`src/rtl/vsru_pkg.sv`:
```
// Shared types and constants for the VSRU configuration sequencer.
package vsru_pkg;

  typedef enum logic [1:0] {
    S_HDR,
    S_VAL,
    S_WAIT
  } cfg_state_e;

  localparam int unsigned HDR_FLAG   = 7;
  localparam int unsigned HDR_CHAIN  = 0;
  localparam int unsigned NUM_CHAINS = 2;

  localparam logic [7:0] CONF_PASS = 8'd0;
  localparam logic [7:0] CONF_SUM  = 8'd1;

  // Header must carry the flag bit with all reserved bits clear.
  function automatic logic hdr_legal(input logic [7:0] b);
    return b[HDR_FLAG] && (b[6:1] == 6'd0);
  endfunction

endpackage

```
`src/rtl/vsru_config_ctrl_if.sv`:
```
// Byte-serial configuration command stream (valid/ready).
interface vsru_config_ctrl_if;

  logic       cfg_valid;
  logic [7:0] cfg_data;
  logic       cfg_ready;

  modport master (
    output cfg_valid,
    output cfg_data,
    input  cfg_ready
  );

  modport slave (
    input  cfg_valid,
    input  cfg_data,
    output cfg_ready
  );

endinterface

```
`src/rtl/vsru_cfg_parser.sv`:
```
// Two-byte config command parser: header/value FSM, shadow value and sticky error.
module vsru_cfg_parser
  import vsru_pkg::*;
#(
  parameter int unsigned MAX_CONF = 1
) (
  input  logic                    clk,
  input  logic                    reset,
  vsru_config_ctrl_if.slave       cfg,
  input  logic                    valid_i,
  input  logic                    eof_i,
  input  logic                    chain_i,
  output logic                    pending_o,
  output logic                    err_o,
  output logic                    commit_o,
  output logic                    commit_chain_o,
  output logic [7:0]              shadow_o
);

  localparam logic [7:0] MaxConfB = 8'(MAX_CONF);

  cfg_state_e state_q, state_d;
  logic       chain_q, chain_d;
  logic [7:0] shadow_q, shadow_d;
  logic       err_q, err_d;

  always_ff @(posedge clk) begin
    if (reset) begin
      state_q  <= S_HDR;
      chain_q  <= 1'b0;
      shadow_q <= 8'd0;
      err_q    <= 1'b0;
    end else begin
      state_q  <= state_d;
      chain_q  <= chain_d;
      shadow_q <= shadow_d;
      err_q    <= err_d;
    end
  end

  always_comb begin
    state_d       = state_q;
    chain_d       = chain_q;
    shadow_d      = shadow_q;
    err_d         = err_q;
    cfg.cfg_ready = 1'b0;
    commit_o      = 1'b0;
    unique case (state_q)
      S_HDR: begin
        cfg.cfg_ready = 1'b1;
        if (cfg.cfg_valid) begin
          if (hdr_legal(cfg.cfg_data)) begin
            chain_d = cfg.cfg_data[HDR_CHAIN];
            state_d = S_VAL;
          end else begin
            err_d = 1'b1;
          end
        end
      end
      S_VAL: begin
        cfg.cfg_ready = 1'b1;
        if (cfg.cfg_valid) begin
          if (cfg.cfg_data <= MaxConfB) begin
            shadow_d = cfg.cfg_data;
            state_d  = S_WAIT;
          end else begin
            err_d   = 1'b1;
            state_d = S_HDR;
          end
        end
      end
      S_WAIT: begin
        // Only a real (valid) frame end on the targeted chain releases the shadow.
        if (valid_i && eof_i && (chain_i == chain_q)) begin
          commit_o = 1'b1;
          state_d  = S_HDR;
        end
      end
      default: state_d = S_HDR;
    endcase
  end

  assign pending_o      = (state_q == S_WAIT);
  assign err_o          = err_q;
  assign commit_chain_o = chain_q;
  assign shadow_o       = shadow_q;

endmodule

```
`src/rtl/vsru_config_ctrl.sv`:
```
// Per-chain active config plus one-stage vector pipeline feeding the reduce unit.
module vsru_config_ctrl
  import vsru_pkg::*;
#(
  parameter int unsigned N            = 8,
  parameter int unsigned DATA_WIDTH   = 32,
  parameter int unsigned MAX_CONF     = 1,
  parameter int unsigned DEFAULT_CONF = 1
) (
  input  logic                                clk,
  input  logic                                reset,
  vsru_config_ctrl_if.slave                   cfg,
  input  logic                                valid_in,
  input  logic                                eof_in,
  input  logic                                chainId_in,
  input  logic [N-1:0][DATA_WIDTH-1:0]        vector_in,
  output logic                                valid_out,
  output logic                                eof_out,
  output logic                                chainId_out,
  output logic [N-1:0][DATA_WIDTH-1:0]        vector_out,
  output logic [7:0]                          conf_byte_out,
  output logic                                cfg_pending_out,
  output logic                                err_out
);

  localparam logic [7:0] DefaultConfB = 8'(DEFAULT_CONF);

  logic                               commit;
  logic                               commit_chain;
  logic [7:0]                         shadow;
  logic [NUM_CHAINS-1:0][7:0]         active_q, active_d;
  logic                               valid_q, eof_q, chain_q;
  logic [N-1:0][DATA_WIDTH-1:0]       vector_q;
  logic [7:0]                         conf_q;

  vsru_cfg_parser #(
    .MAX_CONF (MAX_CONF)
  ) u_parser (
    .clk            (clk),
    .reset          (reset),
    .cfg            (cfg),
    .valid_i        (valid_in),
    .eof_i          (eof_in),
    .chain_i        (chainId_in),
    .pending_o      (cfg_pending_out),
    .err_o          (err_out),
    .commit_o       (commit),
    .commit_chain_o (commit_chain),
    .shadow_o       (shadow)
  );

  always_comb begin
    active_d = active_q;
    if (commit) begin
      active_d[commit_chain] = shadow;
    end
  end

  // conf_q samples active_q, not active_d, so an eof vector keeps its old config.
  always_ff @(posedge clk) begin
    if (reset) begin
      active_q <= {NUM_CHAINS{DefaultConfB}};
      valid_q  <= 1'b0;
      eof_q    <= 1'b0;
      chain_q  <= 1'b0;
      vector_q <= '0;
      conf_q   <= 8'd0;
    end else begin
      active_q <= active_d;
      valid_q  <= valid_in;
      eof_q    <= eof_in;
      chain_q  <= chainId_in;
      vector_q <= vector_in;
      conf_q   <= active_q[chainId_in];
    end
  end

  assign valid_out     = valid_q;
  assign eof_out       = eof_q;
  assign chainId_out   = chain_q;
  assign vector_out    = vector_q;
  assign conf_byte_out = conf_q;

endmodule
```
`src/flat_wrapper.sv`:
```
// flat-port wrapper written by rule: the top's interface ports become plain ports
module vsru_config_ctrl_flat import vsru_pkg::*;
#(
  parameter int unsigned N            = 8,
  parameter int unsigned DATA_WIDTH   = 32,
  parameter int unsigned MAX_CONF     = 1,
  parameter int unsigned DEFAULT_CONF = 1
)
  (clk, reset, valid_in, eof_in, chainId_in, vector_in, valid_out, eof_out, chainId_out, vector_out, conf_byte_out, cfg_pending_out, err_out, cfg_cfg_valid, cfg_cfg_data, cfg_cfg_ready);
  vsru_config_ctrl_if cfg_i ();
  input  logic clk;
  input  logic reset;
  input  logic valid_in;
  input  logic eof_in;
  input  logic chainId_in;
  input  logic [N-1:0][DATA_WIDTH-1:0] vector_in;
  output logic valid_out;
  output logic eof_out;
  output logic chainId_out;
  output logic [N-1:0][DATA_WIDTH-1:0] vector_out;
  output logic [7:0] conf_byte_out;
  output logic cfg_pending_out;
  output logic err_out;
  input wire logic [$bits(cfg_i.cfg_valid)-1:0] cfg_cfg_valid;
  input wire logic [$bits(cfg_i.cfg_data)-1:0] cfg_cfg_data;
  output wire logic [$bits(cfg_i.cfg_ready)-1:0] cfg_cfg_ready;
  assign cfg_i.cfg_valid = cfg_cfg_valid;
  assign cfg_i.cfg_data = cfg_cfg_data;
  assign cfg_cfg_ready = cfg_i.cfg_ready;
  vsru_config_ctrl #(.N(N), .DATA_WIDTH(DATA_WIDTH), .MAX_CONF(MAX_CONF), .DEFAULT_CONF(DEFAULT_CONF)) u_core (.clk(clk), .reset(reset), .cfg(cfg_i), .valid_in(valid_in), .eof_in(eof_in), .chainId_in(chainId_in), .vector_in(vector_in), .valid_out(valid_out), .eof_out(eof_out), .chainId_out(chainId_out), .vector_out(vector_out), .conf_byte_out(conf_byte_out), .cfg_pending_out(cfg_pending_out), .err_out(err_out));
endmodule
```
`config.mk`:
```
export PLATFORM = asap7
export DESIGN_NAME = vsru_config_ctrl_flat
export DESIGN_NICKNAME = d
export VERILOG_FILES = /design/src/rtl/vsru_pkg.sv /design/src/rtl/vsru_config_ctrl_if.sv /design/src/rtl/vsru_cfg_parser.sv /design/src/rtl/vsru_config_ctrl.sv /design/src/flat_wrapper.sv
export SDC_FILE = /design/constraint.sdc
export NUM_CORES = 1
export LEC_CHECK = 0
export ABC_AREA = 1
export BUFFER_PORTS_ARGS = -buffer_cell BUFx2_ASAP7_75t_R
export CAP_MARGIN = 15
export CELL_PAD_IN_SITES_DETAIL_PLACEMENT = 2
export CELL_PAD_IN_SITES_GLOBAL_PLACEMENT = 2
export CORE_MARGIN = 2
export CORE_UTILIZATION = 29
export CORNER = TC
export DETAILED_ROUTE_END_ITERATION = 12
export GPL_TIMING_DRIVEN = 0
export MAX_ROUTING_LAYER = M5
export PLACE_DENSITY_LB_ADDON = 0.1
export SYNTH_ARGS = -nofsm -noshare
export SYNTH_HDL_FRONTEND = slang
export SYNTH_HIERARCHICAL = 1
export SYNTH_MINIMUM_KEEP_SIZE = 0
export SYNTH_SLANG_ARGS = --single-unit
export TNS_END_PERCENT = 50
```
`constraint.sdc`:
```
# times in ps, capacitances in fF
create_clock -name clk -period 466 [get_ports clk]
set_input_delay 69.9 -clock clk [delete_from_list [all_inputs] [get_ports clk]]
set_output_delay 69.9 -clock clk [all_outputs]
set_load 3 [all_outputs]
```
==> impl_metrics.toml, run 1 <==
[run]
cap_violations = 0

[grt]
grt.m4_usage = 0.04279
grt_util_all_layers = 0.1145
grt_max_degree = 24
grt_overflow_total = 0
grtUsagem3 = 0.1826
grt_pass1_wl_microns = 7431
top_usage_layer = "M3"
grtUsagem2 = 0.1588
grt_pass1_vias = 11340

[setup_path]
critPathLaunchType = "flop"
required_ps = 396
worstPathArrival_ps = 262
critical_path_class = "reg2out"
worstPathMaxFanout = 5
endpoint_kind = "primary output"

[detailed_routing]
drt_wl_total_microns = 5345
drt_first_pass_iters = 2
drc = 0
viasPerCell = 5.468
drt-initial-drc-count = 115
ant_nets = 0
vias = 10930
post_drt_wl_per_cell_microns = 2.674

[finish]
multi_input_area_sq_um = 42.14
seq_area_sq_um = 86.02
insertedDiodeCount = 0
finalNetCount = 2092
drive_above_1_share = 0.6301
areaGrowthSynthToFinish_pct = 47.81
fillers = 3240

[synthesis]
postSynthAreaPerCell_sq_um = 0.1472
yosys-top-cells-count = "INVx1 (297), DFFHQNx1 (295), AND2x2 (166)"
ys_seq_area_frac = 0.5815
yosys_register_bits = 295
synth_area_sq_um = 147.9
ys_async_sr_fraction = 0
synthTopCellsByArea = "DFFHQNx1 (58%), AND2x4 (10%), AND2x2 (9.8%)"
ys_types = 26
netlist.area_leader.share = 0.5815
synth_most_common_cell = "INVx1"
syn-num-nets = 1275
synthCells = 1005
yosys.area.top_type = "DFFHQNx1"
synth_flop_cell = "DFFHQNx1"
synth_warnings = 34

[floorplanning]
die-area_sq_um = 706.8
core-area_sq_um = 504.6
initial_core_util = 0.2932
fp.dieH_microns = 26.59
die_w_microns = 26.59
io_pins = 540
rows = 83

[timing]
hold_viol_final = 0
fin_crit_ps = 332.1
relSlewSlack = 0.7772
final_max_slew_viol_count = 0
tightest_slew_ps = 71.31
clock.fmax_mhz = 3011
setup_tns_ps = 0
hold_slack_ps = 6.010
rsz0062_at_grt = "false"
finalSetupViolCount = 0
post-route-period-util = 0.7127
final.setup_skew_ps = 10.47

[pwr]
ir_worst_vdd_uv = 3351
cellPowerDensity_nw_per_um2 = 7592
power.leakage_nw = 200.7

[clocking]
cts_buffers = 18
cts-root-buf = "BUFx8"
cts_tree = "built"
insertion_delay_ps = 90
clk_pin_slew_ps = 16
cts_num_sinks = 295
postCtsResizedCells = 0
cts_buffer_depth = 3
h-tree-depth = 1

[placement]
port_buffers = 538
dp_hpwl_microns = 4227
globalplace.congestion = 0.6173

[worst_hold_path]
min_path_type = "in2reg"

[run_status]
status = "finished, final reports clean"
-- layout by cell type (no fill, tap or decap) --
cell / netlist / routed
BUFx2: 9 / 810
INVx1: 297 / 297
DFFHQNx1: 295 / 295
AND2x2: 166 / 166
AND2x4: 101 / 101
AOI21x1: 26 / 26
NAND3x1: 20 / 20
BUFx16f: 0 / 16
BUFx6f: 13 / 13
BUFx12f: 12 / 12
OAI21x1: 11 / 11
NOR2x1: 9 / 9
AOI211x1: 8 / 8
NAND2x1: 8 / 8
AND3x2: 7 / 7
INVx2: 6 / 6
BUFx10: 0 / 4
BUFx8: 0 / 3
INVx3: 1 / 3
BUFx4f: 3 / 3
NOR3x1: 3 / 3
BUFx24: 0 / 2
BUFx3: 2 / 2
NAND3x2: 2 / 2
INVx8: 1 / 1
XOR2x2: 1 / 1
AND3x1: 1 / 1
NOR2x2: 1 / 1
OA21x2: 1 / 1
AND3x4: 1 / 1
-- cell families (layout without fill, tap and decap cells) --
| logic type | count (synthesis) | count (layout) | synth area share |
|---|---|---|---|
| and+or+nand+nor | 319 | 319 | 0.2444 |
| xor gates and xnor gates | 1 | 1 | 0.001084 |
| DFF | 295 | 295 | 0.5815 |
| AOI/OAI and AO/OA | 46 | 46 | 0.03932 |
| buffers and inverters | 344 | 1172 | 0.1337 |
-- metrics by stage --
stage	setup WS, ps	cell area, sq um	instances	util	power [W]
after floorplan	181.2	147.9	1005	-	0.0009308
after global placement	186.6	192.0	1709	0.3805	0.001029
after detailed placement	186.0	192.0	1709	0.3805	0.001031
after CTS	123.7	217.5	1983	0.4310	0.001672
after global routing	119.3	218.7	1999	0.4333	0.001706
final	133.9	218.7	1999	0.4333	0.001660
-- layout make-up --
type	count	share of cell area
Sequential cell	295	0.3934
Timing Repair Buffer	797	0.2657
Multi-Input combinational cell	366	0.1927
Inverter	305	0.06201
Clock buffer	29	0.03494
Buffer	39	0.02847
Tap cell	166	0.02214
Clock inverter	2	0.0006668
-- state kept, by name (all words and copies together), names as in the netlist --
register,count
u_core/active_q,16
u_core/chainId_out,1
u_core/conf_byte_out,8
u_core/eof_out,1
u_core/u_parser/commit_chain_o,1
u_core/u_parser/err_o,1
u_core/u_parser/shadow_o,8
u_core/u_parser/state_q,2
u_core/valid_out,1
u_core/vector_out,256
-- routing by layer --
metal / up-vias / wire length (microns)
M1: 4400 / -
M2: 5428 / 1768
M3: 711 / 2480
M4: 391 / 553
M5: 0 / 542
M6: 0 / 0
M7: - / 0
-- where the power goes --
part | total, W | switching [W] | leakage (nW) | internal (W)
clock network | 0.000613 | 0.000268 | 12.0 | 0.000346
registers | 0.000783 | 0.0000109 | 66.9 | 0.000773
logic | 0.000263 | 0.000120 | 122 | 0.000144
-- worst max-delay path, stage by stage, from the launching register on --
cell	delay, ps
DFFHQNx1	80
INVx1	27
NAND2x1	23
INVx1	16
BUFx2	27
-- final timing paths --
check | slack [ps] | depth (start not counted) | start | to
worst max-delay path | 134 | 4 | u_core/u_parser/state_q[1] | cfg_pending_out
worst max register to register | 180 | 9 | u_core/u_parser/state_q[1] | u_core/active_q[14]
worst min-delay path | 6 | 3 | cfg_cfg_data[0] | u_core/u_parser/shadow_o[0]
worst min register to register | 55 | 1 | u_core/u_parser/err_o | u_core/u_parser/err_o
-- timing repair --
item / 4_1_cts / 5_1_grt
hold buffers: 243 / 16
setup buffers: 0 / 0
endpoints found under the hold margin: 244 / 16
No activity file was read; power rests on OpenSTA's default activity.
==> inputs of run 2 (changes only) <==
==> constraint.sdc (replaced) <==
# times in ps, capacitances in fF
create_clock -name clk -period 340 [get_ports clk]
set_input_delay 51 -clock clk [delete_from_list [all_inputs] [get_ports clk]]
set_output_delay 51 -clock clk [all_outputs]
set_load 3 [all_outputs]
==> impl_metrics.toml, run 2 (synthesis gave the netlist of run 1 again) <==
[run_status]
status = "finished, final reports clean"

[setup_path]
cpMaxStageDelayCell = "DFFHQNx1"
worstPathArrival_ps = 261
required_ps = 289
crit_chain = "INVx1, NAND2x1, INVx1, BUFx2"
critPathMaxStageDelay_ps = 79
critical_path_class = "reg2out"
crit_family = "flip-flops"
critPathLaunchType = "flop"
cp_common_cell = "INVx1"
endpoint_kind = "primary output"
path_buf_inv = 3
worstPathMaxFanout = 5

[pwr]
ir_worst_vdd_uv = 4519
cellPowerDensity_nw_per_um2 = 9830
power_w = 0.002336
power.leakage_nw = 218.4

[finish]
areaGrowthSynthToFinish_pct = 60.62
drive_above_1_share = 0.6761
largest_reg_flops = 256
insertedDiodeCount = 0
layout.cells.most_common = "BUFx2"
final_cell_mix = "BUFx2 (1070), INVx1 (297), DFFHQNx1 (295)"
finalNetCount = 2352
finalNonFillerCells = 2259

[clocking]
cts_buffers = 18
insertion_delay_ps = 90
clk_pin_slew_ps = 16
cts_num_sinks = 295
h-tree-depth = 1
cts_buffer_depth = 3
cts_setup_buffers = 0
ctsHoldBuffers = 349
postCtsResizedCells = 0
cts-root-buf = "BUFx8"
cts_tree = "built"

[floorplanning]
fp.dieH_microns = 26.59
initial_core_util = 0.2932
die_w_microns = 26.59
io_pins = 540
rows = 83
die-area_sq_um = 706.8
core-area_sq_um = 504.6

[grt]
grt_overflow_total = 0
grt_util_all_layers = 0.1237
grt_pass1_wl_microns = 8019
grt_pass1_vias = 12050
grt_max_degree = 24

[detailed_routing]
post_drt_wl_per_cell_microns = 2.707
vias = 12440
drt-initial-drc-count = 160
viasPerCell = 5.508
drt_wl_total_microns = 6116
drt_first_pass_iters = 3
drc = 0
ant_nets = 0

[placement]
dp_slack_ps = 59.98
dp_hpwl_microns = 4227
place_inst = 1709
globalplace.congestion = 0.6173
port_buffers = 538

[timing]
clock.fmax_mhz = 3202
finalSetupViolCount = 0
tightest_slew_ps = 70.71
final_max_slew_viol_count = 0
rsz0062_at_grt = "false"
fin_ws_ps = 27.70
hold_viol_final = 0
relSlewSlack = 0.7790
fin_crit_ps = 312.3
hold_slack_ps = 3.830
final.setup_skew_ps = 10.46
setup_tns_ps = 0
post-route-period-util = 0.9185

[worst_hold_path]
min_path_type = "in2reg"

[run]
cap_violations = 0
[run 2: path summary, 6_finish.rpt]
kind,slack [ps],endpoint,from,depth (start not counted)
max,28,cfg_pending_out,u_core/u_parser/state_q[1],4
min reg2reg,55,u_core/u_parser/err_o,u_core/u_parser/err_o,1
max reg2reg,55,u_core/active_q[14],u_core/u_parser/state_q[1],9
min,4,u_core/u_parser/commit_chain_o,cfg_cfg_valid,3
[run 2: metrics by stage]
step                        util  area, sq um
after floorplan                -        147.9
after global placement    0.3805        192.0
after detailed placement  0.3805        192.0
after CTS                 0.4463        225.2
after global routing      0.4709        237.6
final                     0.4709        237.6
[run 2: routing by layer]
| metal | vias up | track usage | wire [microns] | share of wire |
|---|---|---|---|---|
| M1 | 4920 | - | - | - |
| M2 | 6351 | 0.1677 | 1950 | 0.32 |
| M3 | 774 | 0.2005 | 3013 | 0.49 |
| M4 | 397 | 0.04486 | 607 | 0.099 |
| M5 | 0 | 0.05169 | 544 | 0.089 |
| M6 | 0 | - | 0 | 0 |
| M7 | - | - | 0 | 0 |
[run 2: power breakdown]
part / switching [W] / internal [W] / leakage, nW
clock network: 0.000369 / 0.000474 / 12.0
registers: 0.0000164 / 0.00106 / 66.9
logic: 0.000182 / 0.000235 / 139
total: 0.000568 / 0.00177 / 218
[run 2: final cells by class]
class | count | area, sq um
fillers | 3477 | 267.0
clock buffers | 29 | 7.640
flip-flops and latches | 295 | 86.02
repair buffers | 1057 | 77.06
clock inverters | 2 | 0.1458
inverters | 305 | 13.56
multi-input cells | 366 | 42.14
well taps | 166 | 4.841
plain buffers | 39 | 6.226
[run 2: tightest hold or removal path, cell delays in order]
cell     delay (ps)
BUFx2            24
NAND3x1          22
AOI21x1           9
==> inputs of run 3 (changes only) <==
--- a/config.mk
+++ b/config.mk
@@ -7,12 +7,13 @@
 export LEC_CHECK = 0
 export ABC_AREA = 1
 export BUFFER_PORTS_ARGS = -buffer_cell BUFx2_ASAP7_75t_R
-export CAP_MARGIN = 15
+export CAP_MARGIN = 20
 export CELL_PAD_IN_SITES_DETAIL_PLACEMENT = 2
 export CELL_PAD_IN_SITES_GLOBAL_PLACEMENT = 2
 export CORE_MARGIN = 2
 export CORE_UTILIZATION = 29
 export CORNER = TC
+export CTS_BUF_LIST = BUFx8_ASAP7_75t_R
 export DETAILED_ROUTE_END_ITERATION = 12
 export GPL_TIMING_DRIVEN = 0
 export MAX_ROUTING_LAYER = M5
==> impl_metrics.toml, run 3 (synthesis gave the netlist of run 1 again) <==
[floorplanning]
die-area_sq_um = 706.8
rows = 83
core-area_sq_um = 504.6
fp.dieH_microns = 26.59
initial_core_util = 0.2932
io_pins = 540
die_w_microns = 26.59

[detailed_routing]
wl_m2_microns = 1920
viasPerCell = 5.531
drc = 0
ant_nets = 0
drt_wl_total_microns = 5948
top_layer = "M5"
drt_first_pass_iters = 4
wl_m3_microns = 2898
post_drt_wl_per_cell_microns = 2.763
drt-initial-drc-count = 133
wl_m4_microns = 584
vias = 11910

[finish]
areaGrowthSynthToFinish_pct = 55.17
insertedDiodeCount = 0
final_cell_mix = "BUFx2 (921), INVx1 (311), DFFHQNx1 (295)"
drive_above_1_share = 0.6517
layout.cells.most_common = "BUFx2"
final_area_sq_um = 229.6
largest_reg_flops = 256
finalNetCount = 2228

[timing]
setup_tns_ps = 0
clock.fmax_mhz = 3255
final_max_slew_viol_count = 0
final.setup_skew_ps = 3.491
relSlewSlack = 0.7730
hold_viol_final = 0
fin_crit_ps = 307.2
tightest_slew_ps = 72.64
rsz0062_at_grt = "false"
finalSetupViolCount = 0
post-route-period-util = 0.9036

[placement]
globalplace.congestion = 0.6173
port_buffers = 538
place_area_sq_um = 192.0
dp_hpwl_microns = 4227

[setup_path]
endpoint_kind = "primary output"
critical_path_class = "reg2out"
critPathMaxStageDelay_ps = 80
worstPathArrival_ps = 256
r2r-start = "u_core/u_parser/state_q[1]"
required_ps = 289
worstPathMaxFanout = 5
worstSetupStartpoint = "u_core/u_parser/state_q[1]"
cp_common_cell = "INVx1"
crit_chain = "INVx1, NAND2x1, INVx1, BUFx2"
critPathLaunchType = "flop"
cpMaxStageDelayCell = "DFFHQNx1"

[grt]
grt_max_degree = 11
grt_pass1_vias = 11980
grt_pass1_wl_microns = 7873
grt_util_all_layers = 0.1224
grt_overflow_total = 0

[clocking]
clk_pin_slew_ps = 17
postCtsResizedCells = 0
h-tree-depth = 2
ctsHoldBuffers = 312
cts_tree = "built"
cts_setup_buffers = 0
cts_num_sinks = 295
cts_buffer_depth = 3
insertion_delay_ps = 82
cts-root-buf = "BUFx8"
cts_buffers = 39

[worst_hold_path]
hp-start = "vector_in[123]"
min_path_type = "in2reg"

[pwr]
cellPowerDensity_nw_per_um2 = 10460
power.leakage_nw = 210.1
ir_worst_vdd_uv = 3471

[run]
cap_violations = 0

[run_status]
status = "finished, final reports clean"
[run 3: changes by cell type in the layout (fill, tap and decap cells not counted), sizes merged]
cell  delta
INV     +13
BUF    -119
[run 3: final timing paths]
kind / slack (ps) / cells past startpoint / endpoint
setup / recovery: 33 / 4 / cfg_pending_out
hold / removal: 5 / 3 / u_core/vector_out[123]
setup reg to reg: 59 / 9 / u_core/active_q[14]
hold reg to reg: 55 / 1 / u_core/u_parser/err_o
[run 3: critical path: cells and delay by family (launching register included)]
kind | cells | cell delay [ps]
flip-flops | 1 | 80
AND/OR/NAND/NOR | 1 | 23
buffers and inverters | 3 | 70
[run 3: power by group]
group,internal (W),total [W],switching [W],leakage [nW]
clock network,0.000552,0.000934,0.000383,13.5
logic,0.000214,0.000389,0.000175,130
registers,0.00106,0.00108,0.0000161,66.9
[run 3: layout make-up]
class	instances	area, sq um
clock inverter	15	0.6707
inverter	305	13.56
multi-input combinational	366	42.14
fill	3351	275.1
sequential	295	86.02
buffer	39	6.226
timing repair buffer	912	66.48
tap	166	4.841
clock buffer	55	9.623
[run 3: per-layer routing]
layer / vias up / global-route usage
M5: 0 / 0.04673
M6: 0 / -
M2: 6030 / 0.1664
M1: 4690 / -
M7: - / -
M4: 418 / 0.04584
M3: 771 / 0.2004
[run 3: metrics by stage]
| step | utilization | instances | hold WS, ps | setup slack [ps] | power, W |
|---|---|---|---|---|---|
| 6_report | 0.4549 | 2153 | 5.459 | 32.78 | 0.002400 |
| 5_1_grt | 0.4549 | 2153 | -1.440 | 17.02 | 0.002471 |
| 2_1_floorplan | - | 1005 | 45.71 | 55.20 | 0.001276 |
| 4_1_cts | 0.4460 | 2091 | 0.004705 | 25.53 | 0.002396 |
| 3_3_place_gp | 0.3805 | 1709 | 53.55 | 60.61 | 0.001410 |
| 3_5_place_dp | 0.3805 | 1709 | 53.82 | 59.98 | 0.001413 |
